**src/rtl/dmem_arbiter_if.sv**
```systemverilog
// dmem_arbiter_if: CPU, DMA and data-memory bus bundle; slave = arbiter side, master = requesters/memory side
interface dmem_arbiter_if #(
    parameter int AW   = 32,
    parameter int DW   = 32,
    parameter int LENW = 4
);
    logic            cpu_rd;
    logic            cpu_wr;
    logic [AW-1:0]   cpu_addr;
    logic [DW-1:0]   cpu_wdata;
    logic [DW-1:0]   cpu_rdata;
    logic            cpu_stall;
    logic            dma_req;
    logic [LENW-1:0] dma_len;
    logic            dma_valid;
    logic            dma_wr;
    logic [AW-1:0]   dma_addr;
    logic [DW-1:0]   dma_wdata;
    logic            dma_gnt;
    logic            dma_ack;
    logic [DW-1:0]   dma_rdata;
    logic            mem_rd;
    logic            mem_wr;
    logic [AW-1:0]   mem_addr;
    logic [DW-1:0]   mem_wdata;
    logic [DW-1:0]   mem_rdata;
    modport slave (
        input  cpu_rd, cpu_wr, cpu_addr, cpu_wdata,
        input  dma_req, dma_len, dma_valid, dma_wr, dma_addr, dma_wdata,
        input  mem_rdata,
        output cpu_rdata, cpu_stall, dma_gnt, dma_ack, dma_rdata,
        output mem_rd, mem_wr, mem_addr, mem_wdata
    );
    modport master (
        output cpu_rd, cpu_wr, cpu_addr, cpu_wdata,
        output dma_req, dma_len, dma_valid, dma_wr, dma_addr, dma_wdata,
        output mem_rdata,
        input  cpu_rdata, cpu_stall, dma_gnt, dma_ack, dma_rdata,
        input  mem_rd, mem_wr, mem_addr, mem_wdata
    );
endinterface

```
**src/rtl/dmem_arbiter.sv**
```systemverilog
// dmem_arbiter: CPU-priority data-memory arbiter with bounded DMA wait; ports clk, reset, bus (cpu_*, dma_*, mem_*)
module dmem_arbiter #(
    parameter int AW       = 32,
    parameter int DW       = 32,
    parameter int LENW     = 4,
    parameter int MAX_WAIT = 8
) (
    input logic          clk,
    input logic          reset,
    dmem_arbiter_if.slave bus
);
    localparam int WW = MAX_WAIT > 1 ? $clog2(MAX_WAIT) : 1;
    typedef enum logic {S_CPU, S_DMA} state_t;
    state_t          state, state_nx;
    logic [WW-1:0]   wait_cnt, wait_nx;
    logic [LENW-1:0] beat_cnt, beat_nx;
    logic            own, cpu_busy, wait_max, grant, last;
    assign own      = state == S_DMA;
    assign cpu_busy = bus.cpu_rd | bus.cpu_wr;
    assign wait_max = wait_cnt == WW'(MAX_WAIT - 1);
    assign grant    = bus.dma_req & (~cpu_busy | wait_max);
    assign last     = beat_cnt == '0;
    assign bus.dma_gnt   = own;
    assign bus.dma_ack   = own & bus.dma_valid;
    assign bus.dma_rdata = own ? bus.mem_rdata : DW'(0);
    assign bus.cpu_rdata = own ? DW'(0) : bus.mem_rdata;
    assign bus.cpu_stall = own & cpu_busy;
    assign bus.mem_addr  = AW'(own ? bus.dma_addr : bus.cpu_addr);
    assign bus.mem_wdata = own ? bus.dma_wdata : bus.cpu_wdata;
    assign bus.mem_wr    = own ? bus.dma_valid & bus.dma_wr : bus.cpu_wr;
    assign bus.mem_rd    = own ? bus.dma_valid & ~bus.dma_wr : bus.cpu_rd;
    always_comb begin
        state_nx = state;
        wait_nx  = '0;
        beat_nx  = beat_cnt;
        if (!own) begin
            state_nx = grant ? S_DMA : S_CPU;
            beat_nx  = grant ? bus.dma_len : beat_cnt;
            wait_nx  = grant || !bus.dma_req ? '0 : wait_max ? wait_cnt : wait_cnt + 1'b1;
        end else if (bus.dma_valid) begin
            state_nx = last ? S_CPU : S_DMA;
            beat_nx  = last ? beat_cnt : beat_cnt - 1'b1;
        end
    end
    always_ff @(posedge clk) begin
        if (reset) begin
            state    <= S_CPU;
            wait_cnt <= '0;
            beat_cnt <= '0;
        end else begin
            state    <= state_nx;
            wait_cnt <= wait_nx;
            beat_cnt <= beat_nx;
        end
    end
endmodule

```
**src/flat_wrapper.sv**
```systemverilog
// flat-port wrapper written by rule: the top's interface ports become plain ports
module dmem_arbiter_flat 
#(
    parameter int AW       = 32,
    parameter int DW       = 32,
    parameter int LENW     = 4,
    parameter int MAX_WAIT = 8
)
  (clk, reset, bus_cpu_rd, bus_cpu_wr, bus_cpu_addr, bus_cpu_wdata, bus_dma_req, bus_dma_len, bus_dma_valid, bus_dma_wr, bus_dma_addr, bus_dma_wdata, bus_mem_rdata, bus_cpu_rdata, bus_cpu_stall, bus_dma_gnt, bus_dma_ack, bus_dma_rdata, bus_mem_rd, bus_mem_wr, bus_mem_addr, bus_mem_wdata);
  dmem_arbiter_if #(.AW(AW), .DW(DW), .LENW(LENW)) bus_i ();
  input logic clk;
  input logic reset;
  input wire logic [$bits(bus_i.cpu_rd)-1:0] bus_cpu_rd;
  input wire logic [$bits(bus_i.cpu_wr)-1:0] bus_cpu_wr;
  input wire logic [$bits(bus_i.cpu_addr)-1:0] bus_cpu_addr;
  input wire logic [$bits(bus_i.cpu_wdata)-1:0] bus_cpu_wdata;
  input wire logic [$bits(bus_i.dma_req)-1:0] bus_dma_req;
  input wire logic [$bits(bus_i.dma_len)-1:0] bus_dma_len;
  input wire logic [$bits(bus_i.dma_valid)-1:0] bus_dma_valid;
  input wire logic [$bits(bus_i.dma_wr)-1:0] bus_dma_wr;
  input wire logic [$bits(bus_i.dma_addr)-1:0] bus_dma_addr;
  input wire logic [$bits(bus_i.dma_wdata)-1:0] bus_dma_wdata;
  input wire logic [$bits(bus_i.mem_rdata)-1:0] bus_mem_rdata;
  output wire logic [$bits(bus_i.cpu_rdata)-1:0] bus_cpu_rdata;
  output wire logic [$bits(bus_i.cpu_stall)-1:0] bus_cpu_stall;
  output wire logic [$bits(bus_i.dma_gnt)-1:0] bus_dma_gnt;
  output wire logic [$bits(bus_i.dma_ack)-1:0] bus_dma_ack;
  output wire logic [$bits(bus_i.dma_rdata)-1:0] bus_dma_rdata;
  output wire logic [$bits(bus_i.mem_rd)-1:0] bus_mem_rd;
  output wire logic [$bits(bus_i.mem_wr)-1:0] bus_mem_wr;
  output wire logic [$bits(bus_i.mem_addr)-1:0] bus_mem_addr;
  output wire logic [$bits(bus_i.mem_wdata)-1:0] bus_mem_wdata;
  assign bus_i.cpu_rd = bus_cpu_rd;
  assign bus_i.cpu_wr = bus_cpu_wr;
  assign bus_i.cpu_addr = bus_cpu_addr;
  assign bus_i.cpu_wdata = bus_cpu_wdata;
  assign bus_i.dma_req = bus_dma_req;
  assign bus_i.dma_len = bus_dma_len;
  assign bus_i.dma_valid = bus_dma_valid;
  assign bus_i.dma_wr = bus_dma_wr;
  assign bus_i.dma_addr = bus_dma_addr;
  assign bus_i.dma_wdata = bus_dma_wdata;
  assign bus_i.mem_rdata = bus_mem_rdata;
  assign bus_cpu_rdata = bus_i.cpu_rdata;
  assign bus_cpu_stall = bus_i.cpu_stall;
  assign bus_dma_gnt = bus_i.dma_gnt;
  assign bus_dma_ack = bus_i.dma_ack;
  assign bus_dma_rdata = bus_i.dma_rdata;
  assign bus_mem_rd = bus_i.mem_rd;
  assign bus_mem_wr = bus_i.mem_wr;
  assign bus_mem_addr = bus_i.mem_addr;
  assign bus_mem_wdata = bus_i.mem_wdata;
  dmem_arbiter #(.AW(AW), .DW(DW), .LENW(LENW), .MAX_WAIT(MAX_WAIT)) u_core (.clk(clk), .reset(reset), .bus(bus_i));
endmodule
```
**config.mk**
```make
export PLATFORM = asap7
export DESIGN_NAME = dmem_arbiter_flat
export DESIGN_NICKNAME = d
export VERILOG_FILES = /design/src/rtl/dmem_arbiter_if.sv /design/src/rtl/dmem_arbiter.sv /design/src/flat_wrapper.sv
export SDC_FILE = /design/constraint.sdc
export NUM_CORES = 1
export LEC_CHECK = 0
export BUFFER_PORTS_ARGS = -buffer_cell BUFx4_ASAP7_75t_R
export CORE_MARGIN = 1.2
export CORE_UTILIZATION = 30
export CORNER = TC
export DETAILED_ROUTE_END_ITERATION = 8
export PLACE_DENSITY = 0.78
export SETUP_SLACK_MARGIN = 15.0
export SYNTH_ARGS = -nofsm -noshare
export SYNTH_HDL_FRONTEND = slang
export SYNTH_SLANG_ARGS = --single-unit
```
**constraint.sdc**
```tcl
# times in ps, capacitances in fF
create_clock -name clk -period 249 [get_ports clk]
set_clock_uncertainty 15 [all_clocks]
set_input_delay 12.45 -clock clk [delete_from_list [all_inputs] [get_ports clk]]
set_output_delay 12.45 -clock clk [all_outputs]
set_load 5 [all_outputs]
```
==> results of run 1 <==
==> flip-flops by register name, summed over array words and instances (netlist names) <==
register / count
u_core.beat_cnt: 4
u_core.bus.dma_gnt: 1
u_core.wait_cnt: 3
==> routing by layer <==
metal / vias to the layer above / GRT usage / wire length, um
M1: 1527 / - / -
M2: 1964 / 0.2334 / 513
M3: 477 / 0.2566 / 760
M4: 129 / 0.1339 / 371
M5: 8 / 0.08164 / 154
M6: 4 / 0.007459 / 8
M7: - / 0 / 0
==> cell usage in the layout (no fill, tap or decap), drive strengths merged <==
master,count
AND2,132
AND3,9
AND4,2
AO21,67
AO22,3
AO221,2
AO32,1
AOI21,1
BUF,337
DFFHQN,8
INV,13
NAND2,4
OA21,1
OA211,1
OA31,2
OAI21,1
OR2,1
OR3,4
XOR2,1
==> logic make-up (layout without fill, tap and decap cells) <==
group	count (synthesis)	after routing
and+or+nand+nor	152	152
AOI/OAI and AO/OA	79	79
buffers and inverters	35	350
DFF	8	8
xor gates and xnor gates	1	1
==> power by group <==
part / switching [mW] / internal [mW]
combinational: 0.171 / 0.243
clock: 0.0144 / 0.0162
sequential: 0.00203 / 0.0403
==> area by class of cell <==
cell class	instances	area, um^2	share of cell area
well taps	66	1.925	0.02772
flip-flops and latches	8	2.347	0.03381
repair buffers	333	40.53	0.5838
clock buffers	4	0.2916	0.004200
repair inverters	1	0.1021	0.001470
multi-input cells	232	23.55	0.3391
inverters	12	0.6853	0.009870
==> per-stage QoR <==
step	cells	util	area [um^2]	TNS, ps	worst slack, ps
2_1_floorplan	275	-	25.75	0	25.62
3_3_place_gp	629	0.7061	57.75	0	17.41
3_5_place_dp	629	0.7061	57.75	0	14.83
4_1_cts	646	0.7752	63.41	-690.4	-10.33
5_1_grt	656	0.8488	69.43	-2174	-22.43
6_report	656	0.8488	69.43	-1596	-18.48
==> worst paths after layout <==
kind                      start                  to  slack [ps]
min                       reset  u_core.bus.dma_gnt           3
max          u_core.bus.dma_gnt    bus_mem_addr[20]         -18
min reg2reg  u_core.wait_cnt[2]  u_core.wait_cnt[2]          52
max reg2reg  u_core.bus.dma_gnt  u_core.beat_cnt[0]          -5
==> cells in the mapped netlist <==
library cell,count,share of area
AND2x2,132,0.45
AO21x1,66,0.22
BUFx2,19,0.054
INVx1,11,0.019
AND3x1,9,0.031
DFFHQNx1,8,0.091
NAND2x1,4,0.014
AO22x1,3,0.015
OR3x1,3,0.010
AND4x1,2,0.0079
AO221x1,2,0.011
BUFx3,2,0.0068
BUFx4f,2,0.0091
OA31x2,2,0.017
AO21x2,1,0.0040
AO32x1,1,0.0045
AOI21x1,1,0.0045
INVx3,1,0.0028
OA211x2,1,0.0045
OA21x2,1,0.0040
OAI21x1,1,0.0045
OR2x2,1,0.0034
OR3x2,1,0.0040
XOR2x2,1,0.0062
==> critical path, delay by kind of cell (launching register included) <==
kind	cells	cell delay, ps
AND/OR/NAND/NOR	1	18
flip-flops	1	78
AO/OA/AOI/OAI	1	25
buffers and inverters	3	77
==> what timing repair did <==
action,4_1_cts,5_1_grt
cloned,7,10
endpoints found under the hold margin,1,0
endpoints found under the setup margin,133,137
resized for setup,145,136
setup buffers,5,0
hold buffers,1,0
pin swaps,4,24
==> impl_metrics.py, run 1 <==
metrics = {
    "critical_path": {
        "cpMaxStageDelayCell": "DFFHQNx2",
        "worstRegToRegCells": 6,
        "path_max_fanout": 5,
        "crit_path_end_kind": "primary output",
        "cp.required_ps": 222,
        "start_kind": "flip-flop",
        "path_common_cell": "BUFx6f",
        "path_cells": "BUFx6f, BUFx6f, AND2x4, AO21x1, BUFx6f",
        "cp.arrival_ps": 240,
        "critical-path-max-stage-delay_ps": 78,
        "path_class": "reg2out",
    },
    "finish": {
        "area_growth_pct": 169.7,
        "nets": 762,
        "drive_gt1_frac": 0.8220,
        "antenna_cells": 0,
        "fillCellCount": 337,
    },
    "yosys": {
        "netlist_instances": 275,
        "yosysSeqAreaShare": 0.09060,
        "yosys.area_share.adder": 0,
        "ys_warn_count": 1,
        "synth_area_um2": 25.75,
        "synth_xor_area_frac": 0.006229,
        "synth_compound_area_frac": 0.2939,
        "yosys.area_share.simple": 0.5181,
        "syn-num-nets": 446,
        "ys_types": 24,
        "syn_avg_cell_area_um2": 0.09363,
        "synth-seq-cells": 8,
        "synth_comb_area_leader": "simple AND/OR/NAND/NOR gates",
    },
    "power": {
        "pwr_density_cell_mw_per_mm2": 7012,
        "power.total_mw": 0.4869,
        "ir_worst_vdd_mv": 2.212,
        "p_leak_nw": 88.44,
    },
    "sta": {
        "period_minus_slack_ps": 267.5,
        "slew_headroom": 0.8516,
        "worst_pin_slew_ps": 47.49,
        "timing.final.ws_setup_ps": -18.48,
        "setup_viol_count_final": 134,
        "timing_hold_violations_final": 0,
        "hold_ws_ps": 3.236,
        "max_freq_ghz": 3.739,
        "maxSlewViolCount": 0,
        "period_share": 1.074,
        "rsz0062_at_grt": "true",
    },
    "clock_network": {
        "cts_sinks": 8,
        "ctsRootBufferMaster": "BUFx2",
        "cts_buffer_depth": 2,
        "cts.clk_slew.worst_paths_ps": 18,
        "clk_latency_ps": 38,
        "cts_tree": "done",
        "cts_max_level": 1,
        "cts_buffers": 3,
    },
    "drt": {
        "vias": 4109,
        "ant_nets": 0,
        "wire_per_inst_um": 2.758,
        "firstDrtPassIters": 3,
        "viasPerCell": 6.264,
        "drt-total-wl_um": 1809,
        "drc": 0,
        "drtIter0Drc": 41,
    },
    "floorplanning": {
        "ioPinCount": 304,
        "die_w_um": 11.66,
        "core-area_um2": 81.79,
        "initial_core_util": 0.3148,
        "die_y_um": 11.66,
        "rows": 33,
        "die_area_um2": 136.0,
    },
    "global_route": {
        "overflow": 0,
        "grt_max_degree": 24,
        "grt_pass1_wl_um": 2375,
        "grt_pass1_vias": 3938,
        "groute.usage.overall": 0.1426,
    },
    "worst_hold_path": {
        "worst_hold_path_type": "in2reg",
        "holdPathStages": 4,
    },
    "outcome": {
        "violations": "negative setup slack",
        "status": "complete, but fails checks",
    },
    "placed_design": {
        "port-buffer-count": 303,
        "place.detailed.hpwl_um": 1363,
        "gp_congestion": 0.6193,
    },
    "job": {
        "maxCapViolCount": 0,
    },
}
(Power assumes the default switching activity.)
==> run 2, diff against run 1 <==
Settings changed: MAX_ROUTING_LAYER set to M5.
==> run 2 against run 1 <==
  * The run still ends with negative setup slack unresolved
  * Total power shrank 6.9%
  * Die area did not move
  * Worst hold slack got worse by 1.6 ps
  * Worst setup slack improved by 10 ps
  * Maximum frequency grew 4.0%
  * Critical endpoint is now bus_cpu_rdata[5]
  * First-iteration DRC count decreased by 22%
  * Combinational power fell by 8.0%
==> impl_metrics.py, run 2 (synthesized netlist as in run 1, its figures left out) <==
metrics = {
    "floorplanning": {
        "rows": 33,
        "die_w_um": 11.66,
        "ioPinCount": 304,
        "core-area_um2": 81.79,
        "initial_core_util": 0.3148,
        "die_area_um2": 136.0,
        "die_y_um": 11.66,
    },
    "finish": {
        "nets": 750,
        "final_common_cell": "BUFx4",
        "area_growth_pct": 150.4,
        "mostFrequentLayoutCells": "215 x BUFx4, 127 x AND2x2, 88 x BUFx6f",
        "largest_reg_flops": 4,
        "antenna_cells": 0,
        "drive_gt1_frac": 0.8166,
        "fillCellCount": 382,
        "regMostFlops": "u_core.beat_cnt",
    },
    "clock_network": {
        "cts_buffer_depth": 2,
        "cts_max_level": 1,
        "cts_sinks": 8,
        "cts.clk_slew.worst_paths_ps": 20,
        "ctsRootBufferMaster": "BUFx2",
        "cts_tree": "done",
        "clk_latency_ps": 39,
        "cts_buffers": 3,
    },
    "critical_path": {
        "path_max_fanout": 12,
        "worstRegToRegCells": 6,
        "cp.arrival_ps": 230,
        "rrSetupSlack_ps": 3,
        "cp.required_ps": 222,
        "crit_path_end_kind": "primary output",
        "start_kind": "flip-flop",
        "path_class": "reg2out",
    },
    "job": {
        "maxCapViolCount": 0,
    },
    "sta": {
        "setup_viol_count_final": 76,
        "timing.final.ws_setup_ps": -8.163,
        "period_minus_slack_ps": 257.2,
        "worst_pin_slew_ps": 48.01,
        "maxSlewViolCount": 0,
        "slew_headroom": 0.8500,
        "max_freq_ghz": 3.889,
        "rsz0062_at_grt": "true",
        "period_share": 1.033,
        "timing_hold_violations_final": 0,
    },
    "drt": {
        "ant_nets": 0,
        "vias": 3898,
        "drtIter0Drc": 32,
        "wire_per_inst_um": 2.523,
        "drt-total-wl_um": 1625,
        "firstDrtPassIters": 3,
        "viasPerCell": 6.053,
        "drc": 0,
    },
    "global_route": {
        "overflow": 0,
        "grt_pass1_vias": 3834,
        "grt_max_degree": 47,
        "grt_pass1_wl_um": 2245,
        "groute.usage.overall": 0.1735,
    },
    "worst_hold_path": {
        "holdPathStages": 3,
        "worst_hold_path_type": "in2reg",
    },
    "placed_design": {
        "gp_congestion": 0.6371,
        "port-buffer-count": 303,
        "post-place-ws_ps": 11.28,
        "place.detailed.hpwl_um": 1346,
    },
    "power": {
        "pwr_density_cell_mw_per_mm2": 7029,
        "power.total_mw": 0.4532,
        "p_leak_nw": 78.90,
        "ir_worst_vdd_mv": 1.976,
    },
    "outcome": {
        "status": "complete, but fails checks",
        "violations": "negative setup slack",
    },
}
-- run 2: path summary, 6_finish.rpt --
| kind | from | end |
|---|---|---|
| max | u_core.bus.dma_gnt | bus_cpu_rdata[5] |
| min | bus_dma_len[1] | u_core.beat_cnt[1] |
| max reg2reg | u_core.bus.dma_gnt | u_core.beat_cnt[0] |
| min reg2reg | u_core.wait_cnt[2] | u_core.wait_cnt[2] |
-- run 2: layout make-up --
type	count	area, um^2	area share
repair buffers	322	37.82	0.5866
multi-input cells	232	21.45	0.3327
well taps	66	1.925	0.02985
clock buffers	4	0.2916	0.004523
flip-flops and latches	8	2.347	0.03641
inverters	12	0.6415	0.009950
-- run 2: worst max-delay path, stage by stage, from the launching register on --
cell and delay [ps]:
DFFHQNx2 62, BUFx6f 30, BUFx12f 24, BUFx6f 21
AND2x2 21, BUFx4 30
-- run 2: metal layers --
layer,track usage,wire length (um)
M7,-,0
M6,-,0
M5,0.05827,122
M4,0.1192,332
M3,0.2445,678
M2,0.2388,491
-- run 2: timing repair --
item	in CTS	in global routing
setup buffers	3	1
hold buffers	1	0
resized for setup	112	96
gates cloned	4	2
endpoints found under the hold margin	2	0
pin swaps	0	2
setup endpoints to repair	133	137
-- run 2: power by group --
part | switching [mW] | total [mW] | internal [mW] | leakage [nW]
registers | 0.00158 | 0.0419 | 0.0403 | 1.82
clock network | 0.0145 | 0.0306 | 0.0162 | 0.273
logic | 0.161 | 0.381 | 0.219 | 76.8
-- run 2: through the flow --
step / hold WS [ps] / utilization / instances / TNS [ps] / instance area [um^2]
floorplan: 7.867 / - / 275 / 0 / 25.75
global placement: 28.65 / 0.7075 / 629 / 0 / 57.87
detailed placement: 28.58 / 0.7075 / 629 / 0 / 57.87
CTS: 2.015 / 0.7570 / 641 / -589.9 / 61.92
global route: 2.614 / 0.7882 / 644 / -876.8 / 64.47
finish: 1.652 / 0.7882 / 644 / -351.6 / 64.47
